**src/rtl/exec_wb.sv**
```systemverilog
// Execute/write-back stage: ALU write-back onto the shared RF bus, BRZ resolution,
// PRINT FIFO toward the console and END latch. Optional print pop counter: EXEC_PRINT_CNT_EN.
module exec_wb #(
    parameter int unsigned NCORES      = 4,
    parameter int unsigned PRINT_DEPTH = 4
) (
    input  logic                   clk,
    input  logic                   rst_n,
    input  logic [15:0]            ins_in,
    input  logic [15:0]            val_in,
    input  logic [15:0]            ptr_in,
    output logic                   exec_stall,
    input  logic [NCORES*35-1:0]   rf_in,
    output logic [NCORES*35-1:0]   rf_out,
    output logic                   branch_en,
    output logic [15:0]            branch_pc,
    output logic                   print_valid,
    output logic [7:0]             print_data,
    input  logic                   print_ready,
`ifdef EXEC_PRINT_CNT_EN
    output logic [15:0]            print_cnt,
`endif
    output logic                   core_done
);

    localparam int unsigned ENTRY_W = 35;
    localparam int unsigned PTR_W   = $clog2(PRINT_DEPTH);
    localparam int unsigned CNT_W   = PTR_W + 1;

    localparam logic [3:0] OP_PLUS  = 4'h1;
    localparam logic [3:0] OP_MINUS = 4'h2;
    localparam logic [3:0] OP_BRZ   = 4'h5;
    localparam logic [3:0] OP_PRINT = 4'h9;
    localparam logic [3:0] OP_END   = 4'hA;

    logic [15:0]      ins_q, val_q, ptr_q;
    logic [3:0]       op;
    logic [15:0]      imm;
    logic [15:0]      res;
    logic             is_alu, is_print;
    logic             push, pop, full;
    logic [PTR_W-1:0] rd_q, wr_q;
    logic [CNT_W-1:0] count_q;
    logic [7:0]       mem [PRINT_DEPTH];

    assign op       = ins_q[15:12];
    assign imm      = {4'h0, ins_q[11:0]};
    assign is_alu   = (op == OP_PLUS) || (op == OP_MINUS);
    assign is_print = (op == OP_PRINT);

    // Stage register; held only while a PRINT waits for FIFO space
    always_ff @(posedge clk or negedge rst_n) begin
        if (!rst_n) begin
            ins_q <= 16'h0000;
            val_q <= 16'h0000;
            ptr_q <= 16'h0000;
        end else if (!exec_stall) begin
            ins_q <= ins_in;
            val_q <= val_in;
            ptr_q <= ptr_in;
        end
    end

    always_comb begin
        res = val_q + imm;
        if (op == OP_MINUS) res = val_q - imm;
    end

    // Every valid, locked entry whose tag matches the pointer takes the result and unlocks
    always_comb begin
        rf_out = rf_in;
        if (is_alu) begin
            for (int i = 0; i < int'(NCORES); i++) begin
                if (rf_in[i*ENTRY_W + 34] && rf_in[i*ENTRY_W + 32] &&
                    (rf_in[i*ENTRY_W + 16 +: 16] == ptr_q)) begin
                    rf_out[i*ENTRY_W +: 16]  = res;
                    rf_out[i*ENTRY_W + 32]   = 1'b0;
                end
            end
        end
    end

    assign branch_en = (op == OP_BRZ) && (val_q == 16'h0000);
    assign branch_pc = imm;

    assign full        = (count_q == CNT_W'(PRINT_DEPTH));
    assign print_valid = (count_q != '0);
    assign print_data  = mem[rd_q];
    assign pop         = print_valid && print_ready;
    assign push        = is_print && (!full || pop);
    assign exec_stall  = is_print && full && !pop;

    always_ff @(posedge clk or negedge rst_n) begin
        if (!rst_n) begin
            rd_q    <= '0;
            wr_q    <= '0;
            count_q <= '0;
        end else begin
            if (push) wr_q <= wr_q + PTR_W'(1);
            if (pop)  rd_q <= rd_q + PTR_W'(1);
            if (push && !pop)      count_q <= count_q + CNT_W'(1);
            else if (pop && !push) count_q <= count_q - CNT_W'(1);
        end
    end

    // Storage needs no reset: entries are only visible once counted
    always_ff @(posedge clk) begin
        if (push) mem[wr_q] <= val_q[7:0];
    end

    always_ff @(posedge clk or negedge rst_n) begin
        if (!rst_n)              core_done <= 1'b0;
        else if (op == OP_END)   core_done <= 1'b1;
    end

`ifdef EXEC_PRINT_CNT_EN
    always_ff @(posedge clk or negedge rst_n) begin
        if (!rst_n)   print_cnt <= 16'h0000;
        else if (pop) print_cnt <= print_cnt + 16'h0001;
    end
`endif

endmodule
```
**config.mk**
```make
export PLATFORM = asap7
export DESIGN_NAME = exec_wb
export DESIGN_NICKNAME = d
export VERILOG_FILES = /design/src/rtl/exec_wb.sv
export SDC_FILE = /design/constraint.sdc
export NUM_CORES = 1
export LEC_CHECK = 0
export ABC_CLOCK_PERIOD_IN_PS = 460
export BUFFER_PORTS_ARGS = -buffer_cell BUFx2_ASAP7_75t_R
export CAP_MARGIN = 20
export CORE_MARGIN = 2.5
export CORE_UTILIZATION = 35
export CORNER = TC
export CTS_CLUSTER_DIAMETER = 5
export DETAILED_ROUTE_END_ITERATION = 10
export PLACE_DENSITY_LB_ADDON = 0.25
export SETUP_SLACK_MARGIN = 2.0
export SYNTH_ARGS = -nofsm -noshare
export SYNTH_HDL_FRONTEND = slang
export SYNTH_SLANG_ARGS = --single-unit
```
**constraint.sdc**
```tcl
# times in ps, capacitances in fF
create_clock -name clk -period 460 [get_ports clk]
set_input_delay 23 -clock clk [delete_from_list [all_inputs] [get_ports clk]]
set_output_delay 23 -clock clk [all_outputs]
set_load 1 [all_outputs]
```
**Word level (Yosys, flattened, before mapping)**

Memories as Yosys holds them, arrays and structs flattened.
Cells that the tools add are included.

- Reduce and logical (&&, ||, !) cells: 23
- Add/sub/neg operators: 6
- Eq/ne operators: 10
- Mux-type cells: 21

Operators with widths:

| kind | count |
|---|---|
| two-way mux 16 bit | 9 |
| == test 16 bit | 4 |
| adder 16 x 12 -> 16 bit | 1 |
| logical NOT 16 bit | 1 |
| subtractor 16 x 12 -> 16 bit | 1 |
| logical AND 1 bit | 15 |
| two-way mux 1 bit | 10 |
| == test 4 bit, second input constant | 2 |
| two-way mux 3 bit | 2 |
| adder 2 x 1 -> 2 bit, second input constant | 2 |
| == test 4 x 1 -> 1 bit, second input constant | 1 |
| == test 4 x 2 -> 1 bit, second input constant | 1 |
| == test 4 x 3 -> 1 bit, second input constant | 1 |
| adder 3 x 1 -> 3 bit, second input constant | 1 |
| == test 3 bit, second input constant | 1 |
| logical NOT 1 bit | 3 |
| nonzero test 3 bit | 1 |
| subtractor 3 x 1 -> 3 bit, second input constant | 1 |
| logical OR 1 bit | 2 |
| nonzero test 2 bit | 1 |

- Bits in writable memories: 32
- Memories kept: 1
- Word-level logic and storage cells: 68
- Output and inout port bits: 168
- Register bits after elaboration: 56
- Input bits: 191

Memories:

| name | words | bits a word | rd ports | clocked after Yosys merged registers in | wr ports | line | source |
|---|---|---|---|---|---|---|---|
| mem | 4 | 8 | 1 | 0 | 1 | 44 | `logic [7:0] mem [PRINT_DEPTH];` |

**Longest topological paths before layout**

Gate-level depths: netlist (run 1).

- Depth after elaboration: 8
- Depth in mapped cells: 15
- Gate-level depth less buffers: 13

**Worst setup path after synthesis (run 1)**

OpenSTA, ideal clock, no wires.

- Path kind: reg2out
- From: register ins_q[15]
- To: output rf_out[119]
- Arrival: 454.4 ps
- Path slack: -17.4 ps
- Stages on the path, launching flop included: 15
- Cell sequence: DFFASRHQNx1 -> AND2x4 -> AND3x2 -> BUFx6f -> NOR2x1 -> XNOR2x2 -> FAx1 -> INVx1 -> AO22x1 -> OA222x2 -> OR2x2 -> AND4x1 -> OA31x2 -> XNOR2x2 -> AO21x1

- Longest elaborated chain between the ends: 4
- Elaborated cells on any way between the ends: 6
- Classes of those cells: eq/ne (2); mux (3); reduce/logical (1)

Ends and longest elaborated chain:

| element | line | source |
|---|---|---|
| start, declared | 36 | `logic [15:0] ins_q, val_q, ptr_q;` |
| start signal, assigned | 58 | `ins_q <= ins_in;` |
| == test 4 x 2 -> 1 bit | 48, 66 |  |
| two-way mux 16 bit | 66 | `if (op == OP_MINUS) res = val_q - imm;` |
| two-way mux 16 bit | 74 | `if (rf_in[i*ENTRY_W + 34] && rf_in[i*ENTRY_W + 32] &&` |
| two-way mux 16 bit * | 72 | `if (is_alu) begin` |
| end, declared | 14 | `output logic [NCORES*35-1:0] rf_out,` |

Mark *: on every way between the ends. The rest lies on a longest branch, timed or not.

**Worst setup path in the final report (run 1)**

- From: register ins_q[1]
- To: output rf_out[47]

- Longest elaborated chain between the ends: 4
- Elaborated cells on any way between the ends: 5
- Classes of those cells: add/sub (2); mux (3)

Ends and longest elaborated chain:

| element | line |
|---|---|
| adder 16 x 12 -> 16 bit or subtractor 16 x 12 -> 16 bit (tied branches) | 65, 66 |
| two-way mux 16 bit * | 66 |
| two-way mux 16 bit * | 74 |
| two-way mux 16 bit * | 72 |

Marks and branches as above.

==> run_results.csv, run 1 <==
group,metric,value,unit
placed_design,dpl_worst_slack,-3.367,ps
synth,synth_flop_cell,"DFFASRHQNx1",
synth,ys_ff_latch,88,
cells_and_area,instances_no_fill,1584,
timing,slew_headroom,0.4589,
placed_design,gp_congestion,0.5960,
timing,skew,5.313,ps
placed_design,hpwlAfterDp,3450,µm
detailed_routing,viasPerCell,6.831,
timing,slew_violations,0,
critical_path,reg2reg_slack,81,ps
cells_and_area,n_antenna_cell,0,
global_routing,grt.overflow.total,0,
detailed_routing,route.detailed.drc,0,
synth,synth.area.top_cells,"DFFASRHQNx1, AO21x1, BUFx2",
critical_path,cp-end-kind,"output port",
critical_path,cp-startpoint,"ins_q[1]",
critical_path,cp-start-kind,"register",
cts,clockBufferDepth,2,
floorplan,initial_core_util,0.3593,
cts,numCtsBuffers,9,
timing,setup_slack,-71.56,ps
synth,synth.distinct_cells,48,
floorplan,fp.dieH,23.25,µm
timing,tightest_slew,173.2,ps
floorplan,die_area,540.4,µm²
cells_and_area,drive_above_1_share,0.6067,
detailed_routing,drtPass1Iterations,4,
cells_and_area,syn_to_final_growth,36.80,%
power_and_ir_drop,power_leakage,128.3,nW
run_status,status,"finished with violations",
global_routing,grt_pass1_wl,5824,µm
synth,synth_cells,967,
synth,syn-mean-instance-area,0.1205,µm²
job,maxCapViolations,0,
detailed_routing,drtIter0Drc,262,
floorplan,core-area,324.3,µm²
global_routing,grt_max_degree,75,
cts,cts.clk_slew.worst_paths,31,ps
synth,yosysSeqAreaShare,0.2623,
floorplan,chipWidth,23.25,µm
min_path,hold_depth,4,
detailed_routing,vias,10820,
min_path,hp-class,"input pin to register",
critical_path,critPathArrivalTime,509,ps
critical_path,worstReg2RegEnd,"ptr_q[3]",
cts,cts.sinks,88,
floorplan,pin_count,359,
critical_path,critPathMaxFanout,6,
min_path,hold_path_end,"val_q[14]",
cts,cts_tree,"done",
synth,ys_async_sr_fraction,0.6364,
power_and_ir_drop,power_density,6259,nW/µm²
cells_and_area,fillCellCount,1765,
timing,clock.fmax,1881,MHz
critical_path,critPathKind,"register to output port",
timing,hold_viol,0,
run_status,violations,"negative setup slack",
placed_design,portBuffers,346,
critical_path,worstReg2RegStart,"count_q[0]",
synth,synth_area,116.5,µm²
placed_design,dpl.cell_count,1406,
timing,finalCriticalPeriod,531.6,ps
critical_path,required,437,ps
cts,root_buffer,"BUFx4",
timing,setup_tns,-2243,ps
critical_path,reg2reg_depth,7,
detailed_routing,wirelength,4226,µm
synth,yosysMostFrequentCell,"BUFx2",
synth,yosysWarnings,1,
timing,period_share,1.156,
synth,yosys-top-cells-count,"BUFx2, AO21x1, AND2x2, NAND2x1, DFFASRHQNx1",
timing,setup_violations,40,
global_routing,grt_usage,0.08802,
min_path,worstHoldStart,"val_in[14]",
cts,clk_latency,69,ps
cells_and_area,nets,1640,
global_routing,grt_pass1_vias,9603,
detailed_routing,antenna_left,0,
synth,synth_top_area_frac,0.1822,
floorplan,rows,66,
cts,cts.htree.levels,3,
timing,grt_setup_unrepaired,"true",
detailed_routing,wl_per_cell,2.668,µm
power_and_ir_drop,peakVddDrop,2436,µV
synth,synth_top_area_cell,"DFFASRHQNx1",
## state kept, by name, indices dropped and copies added, names as in the netlist
signal,flops
core_done,1
count_q,3
ins_q,16
mem,32
ptr_q,16
rd_q,2
val_q,16
wr_q,2
## cell families after synthesis
group / Yosys count / share of synthesized area
xor+xnor: 86 / 0.1190
buf+inv: 193 / 0.1121
flops: 88 / 0.2623
fa+ha+maj: 8 / 0.01026
simple gates: 339 / 0.2723
other cells: 2 / 0.0007508
compound gates: 251 / 0.2233
## layout make-up
class	instances	area (µm²)	share of cell area
multi-input combinational	689	74.62	0.4681
timing repair buffer	553	42.79	0.2685
sequential	88	30.56	0.1917
tap	132	3.849	0.02415
tie	60	2.624	0.01646
inverter	46	2.187	0.01372
clock buffer	11	1.560	0.009787
clock inverter	5	1.210	0.007592
## layout by cell type (no fill, tap or decap), drive strengths merged, types with 26 or more instances in the layout
cell type | synthesis | routed
NOR2 | 55 | 55
DFFHQN | 32 | 32
NAND2 | 57 | 62
INV | 46 | 48
OA211 | 27 | 27
AND2 | 93 | 93
BUF | 147 | 564
OA21 | 34 | 34
XNOR2 | 31 | 31
AND4 | 31 | 31
AO21 | 137 | 137
DFFASRHQN | 56 | 56
TIEHI | 1 | 56
OR2 | 26 | 26
AND3 | 31 | 31
XOR2 | 55 | 55
## worst max-delay path by stage
| stage | endpoint |
|---|---|
| 2_1_floorplan | rf_out[12] |
| 3_3_place_gp | rf_out[15] |
| 3_5_place_dp | rf_out[15] |
| 4_1_cts | rf_out[49] |
| 5_1_grt | rf_out[49] |
| 6_report | rf_out[47] |
## where the power goes
group	switching, mW	internal (mW)
logic	0.214	0.268
clock network	0.0921	0.0748
registers	0.0538	0.294
## metrics by stage
step	instance area (µm²)	hold WS (ps)	utilization	total power, mW
after CTS	156.3	0.01023	0.4821	1.002
after floorplan	119.3	1.837	-	0.6903
final	159.4	4.303	0.4915	0.9977
after global routing	159.4	0.02829	0.4915	1.038
after detailed placement	141.8	39.67	0.4372	0.8135
after global placement	141.8	40.39	0.4372	0.8106
## metal layers
metal  global-route usage  routed length [µm]  up-vias
M5                0.04400                 341        4
M3                 0.1526                1742      796
M6              0.0001138                   0        0
M7                      0                   0        -
M2                 0.1987                1614     5666
M4                0.03879                 526      246
M1                      -                   -     4108
## worst max-delay path: stages, from the launching register on
cell and delay, ps:
DFFASRHQNx1 85, AND5x2 49, AND4x1 38, OR3x1 23, AND2x2 23, XNOR2x2 35, BUFx3 22, OR2x2 27
OR3x1 30, OA21x2 25, XOR2x2 39, AO21x1 21, BUFx2 20
## what timing repair did
action                                  CTS  global route
pin swaps                                43            24
cloned                                    2             3
hold buffers                            115            10
resized for setup                        55            20
endpoints found under the setup margin   65            64
endpoints found under the hold margin    66            10
setup buffers                            18            14
Power figures use the tool's default switching activity.
==> run 2: changes to the inputs <==
- BUFFER_PORTS_ARGS: -buffer_cell BUFx2_ASAP7_75t_R -> -buffer_cell BUFx3_ASAP7_75t_R
==> run 2 against run 1 <==
  * The run still ends with negative setup slack unresolved
  * Clock skew rose by 0.15 ps
  * Global-route usage hardly changed
  * Fmax is 0.47% lower
  * Routed wire length is 1.2% lower
  * Core utilization is 0.68 points higher
  * Critical path depth increased by 1
  * Count of clock-buffer cells in the layout decreased by 1
  * Cell count fell by 0.69%
  * Critical path type unchanged
==> run_results.csv, run 2 (same netlist as run 1, synthesis figures left out) <==
group,metric,value,unit
run_status,status,"finished with violations",
run_status,violations,"negative setup slack",
power_and_ir_drop,power_density,6112,nW/µm²
floorplan,core-area,324.3,µm²
detailed_routing,wl_per_cell,2.655,µm
cts,cts.sinks,88,
cells_and_area,syn_to_final_growth,38.70,%
timing,skew,5.467,ps
power_and_ir_drop,peakVddDrop,2718,µV
global_routing,grt.overflow.total,0,
power_and_ir_drop,power_leakage,135.5,nW
min_path,worstHoldStart,"ins_in[3]",
cells_and_area,layout_commonest_cell,"BUFx3",
global_routing,grt_max_degree,78,
timing,clock.fmax,1873,MHz
critical_path,slowest_delay,68,ps
floorplan,fp.dieH,23.25,µm
cts,clk_latency,68,ps
floorplan,chipWidth,23.25,µm
placed_design,portBuffers,346,
placed_design,placed_area,146.7,µm²
critical_path,reg2reg_slack,86,ps
detailed_routing,antenna_left,0,
cts,root_buffer,"BUFx4",
timing,hold_viol,0,
critical_path,critPathKind,"register to output port",
global_routing,grt_usage,0.08836,
timing,tightest_slew,215.6,ps
power_and_ir_drop,finalPower,0.9878,mW
detailed_routing,wirelength,4176,µm
detailed_routing,drtPass1Iterations,4,
min_path,hold_depth,4,
cts,cts_tree,"done",
cells_and_area,instances_no_fill,1573,
global_routing,grt_pass1_wl,5871,µm
critical_path,crit_path_top_delay_cell,"DFFASRHQNx1",
floorplan,rows,66,
cells_and_area,n_antenna_cell,0,
timing,slew_violations,0,
detailed_routing,drtIter0Drc,167,
placed_design,dpl_worst_slack,-1.446,ps
cts,numCtsBuffers,9,
timing,period_share,1.161,
detailed_routing,m2Wirelength,1603,µm
job,maxCapViolations,0,
detailed_routing,vias,10660,
cells_and_area,fillCellCount,1806,
placed_design,dpl.cell_count,1404,
critical_path,required,437,ps
timing,grt_setup_unrepaired,"true",
cells_and_area,utilization,0.4984,
min_path,hp-class,"input pin to register",
global_routing,grt_pass1_vias,9626,
cells_and_area,largest_reg_flops,32,
placed_design,gp_congestion,0.6028,
critical_path,reg2reg_depth,7,
cts,cts.htree.levels,3,
critical_path,critPathMaxFanout,12,
critical_path,cp-end-kind,"output port",
detailed_routing,wl_m3,1733,µm
cells_and_area,multi_input_comb_area,73.91,µm²
detailed_routing,dr_wl_m4,521,µm
floorplan,die_area,540.4,µm²
critical_path,path_cells,"AND2x4, AND3x4, BUFx6f, OR3x1, BUFx3, AO21x1, AO32x1, AO21x1, AO33x2, OA21x2, XOR2x2, AO21x1, BUFx3",
cells_and_area,regMostFlops,"mem",
floorplan,initial_core_util,0.3593,
cts,clockBufferDepth,2,
cells_and_area,drive_above_1_share,0.6037,
timing,setup_slack,-74.04,ps
detailed_routing,route.detailed.drc,0,
timing,slew_headroom,0.3263,
floorplan,pin_count,359,
timing,setup_tns,-2329,ps
cells_and_area,nets,1629,
detailed_routing,viasPerCell,6.776,
placed_design,hpwlAfterDp,3483,µm
cells_and_area,final_cell_mix,"BUFx3, AO21x1, BUFx2, AND2x2",
critical_path,cp_common_cell,"AO21x1",
min_path,hold_path_end,"ins_q[3]",
timing,hold_ws,3.952,ps
cells_and_area,fin_area,161.6,µm²
timing,finalCriticalPeriod,534.0,ps
critical_path,worstReg2RegStart,"count_q[0]",
critical_path,critPathArrivalTime,511,ps
cts,cts.clk_slew.worst_paths,30,ps
critical_path,worstReg2RegEnd,"ptr_q[2]",
timing,setup_violations,40,
critical_path,cp-start-kind,"register",
cells_and_area,regArea,30.56,µm²
==> run 2: cell count changes in the layout (fill, tap and decap cells not counted), moves of 2 or more <==
cell	change
BUFx2	-303
BUFx3	+298
INVx2	+2
NAND2x1	-2
NAND2x2	-2
==> run 2: area by class of cell <==
type | instances | area share
Clock buffer | 10 | 0.006134
Clock inverter | 6 | 0.006405
Inverter | 46 | 0.01335
Multi-Input combinational cell | 685 | 0.4573
Sequential cell | 88 | 0.1891
Tap cell | 132 | 0.02382
Tie cell | 60 | 0.01624
Timing Repair Buffer | 545 | 0.2873
Timing Repair inverter | 1 | 0.0003608
==> run 2: power by group <==
| part | switching, mW | total [mW] | internal (mW) |
|---|---|---|---|
| clock | 0.0884 | 0.134 | 0.0460 |
| sequential | 0.0550 | 0.349 | 0.294 |
| combinational | 0.214 | 0.504 | 0.290 |
| total | 0.357 | 0.988 | 0.631 |
==> run 2: worst max-delay path by stage <==
stage / from / end / slack [ps]
6_report: ins_q[14] / rf_out[12] / -74
5_1_grt: ins_q[15] / rf_out[49] / -91
4_1_cts: ins_q[0] / rf_out[83] / -77
3_5_place_dp: ins_q[1] / rf_out[15] / -1
3_3_place_gp: ins_q[1] / rf_out[15] / 2
2_1_floorplan: ins_q[15] / rf_out[12] / -5
==> run 2: repair_timing <==
| item | 4_1_cts | 5_1_grt |
|---|---|---|
| setup endpoints to repair | 66 | 63 |
| resized for setup | 14 | 8 |
| setup buffers | 19 | 11 |
| pin swaps | 39 | 23 |
| gates cloned | 1 | 1 |
| endpoints found under the hold margin | 105 | 8 |
| hold buffers | 113 | 8 |
==> run 2: critical path, delay by kind of cell (launching register included) <==
family	cells	cell delay [ps]
buf+inv	3	63
compound gates	6	176
flops	1	68
simple gates	3	93
xor+xnor	1	38
==> run 2: layer usage <==
| metal | track usage | vias up | part of all wire |
|---|---|---|---|
| M7 | 0 | - | 0 |
| M6 | 0.0001138 | 0 | 0 |
| M5 | 0.03955 | 2 | 0.076 |
| M4 | 0.04080 | 224 | 0.12 |
| M3 | 0.1577 | 781 | 0.41 |
| M2 | 0.1964 | 5572 | 0.38 |
| M1 | - | 4080 | - |
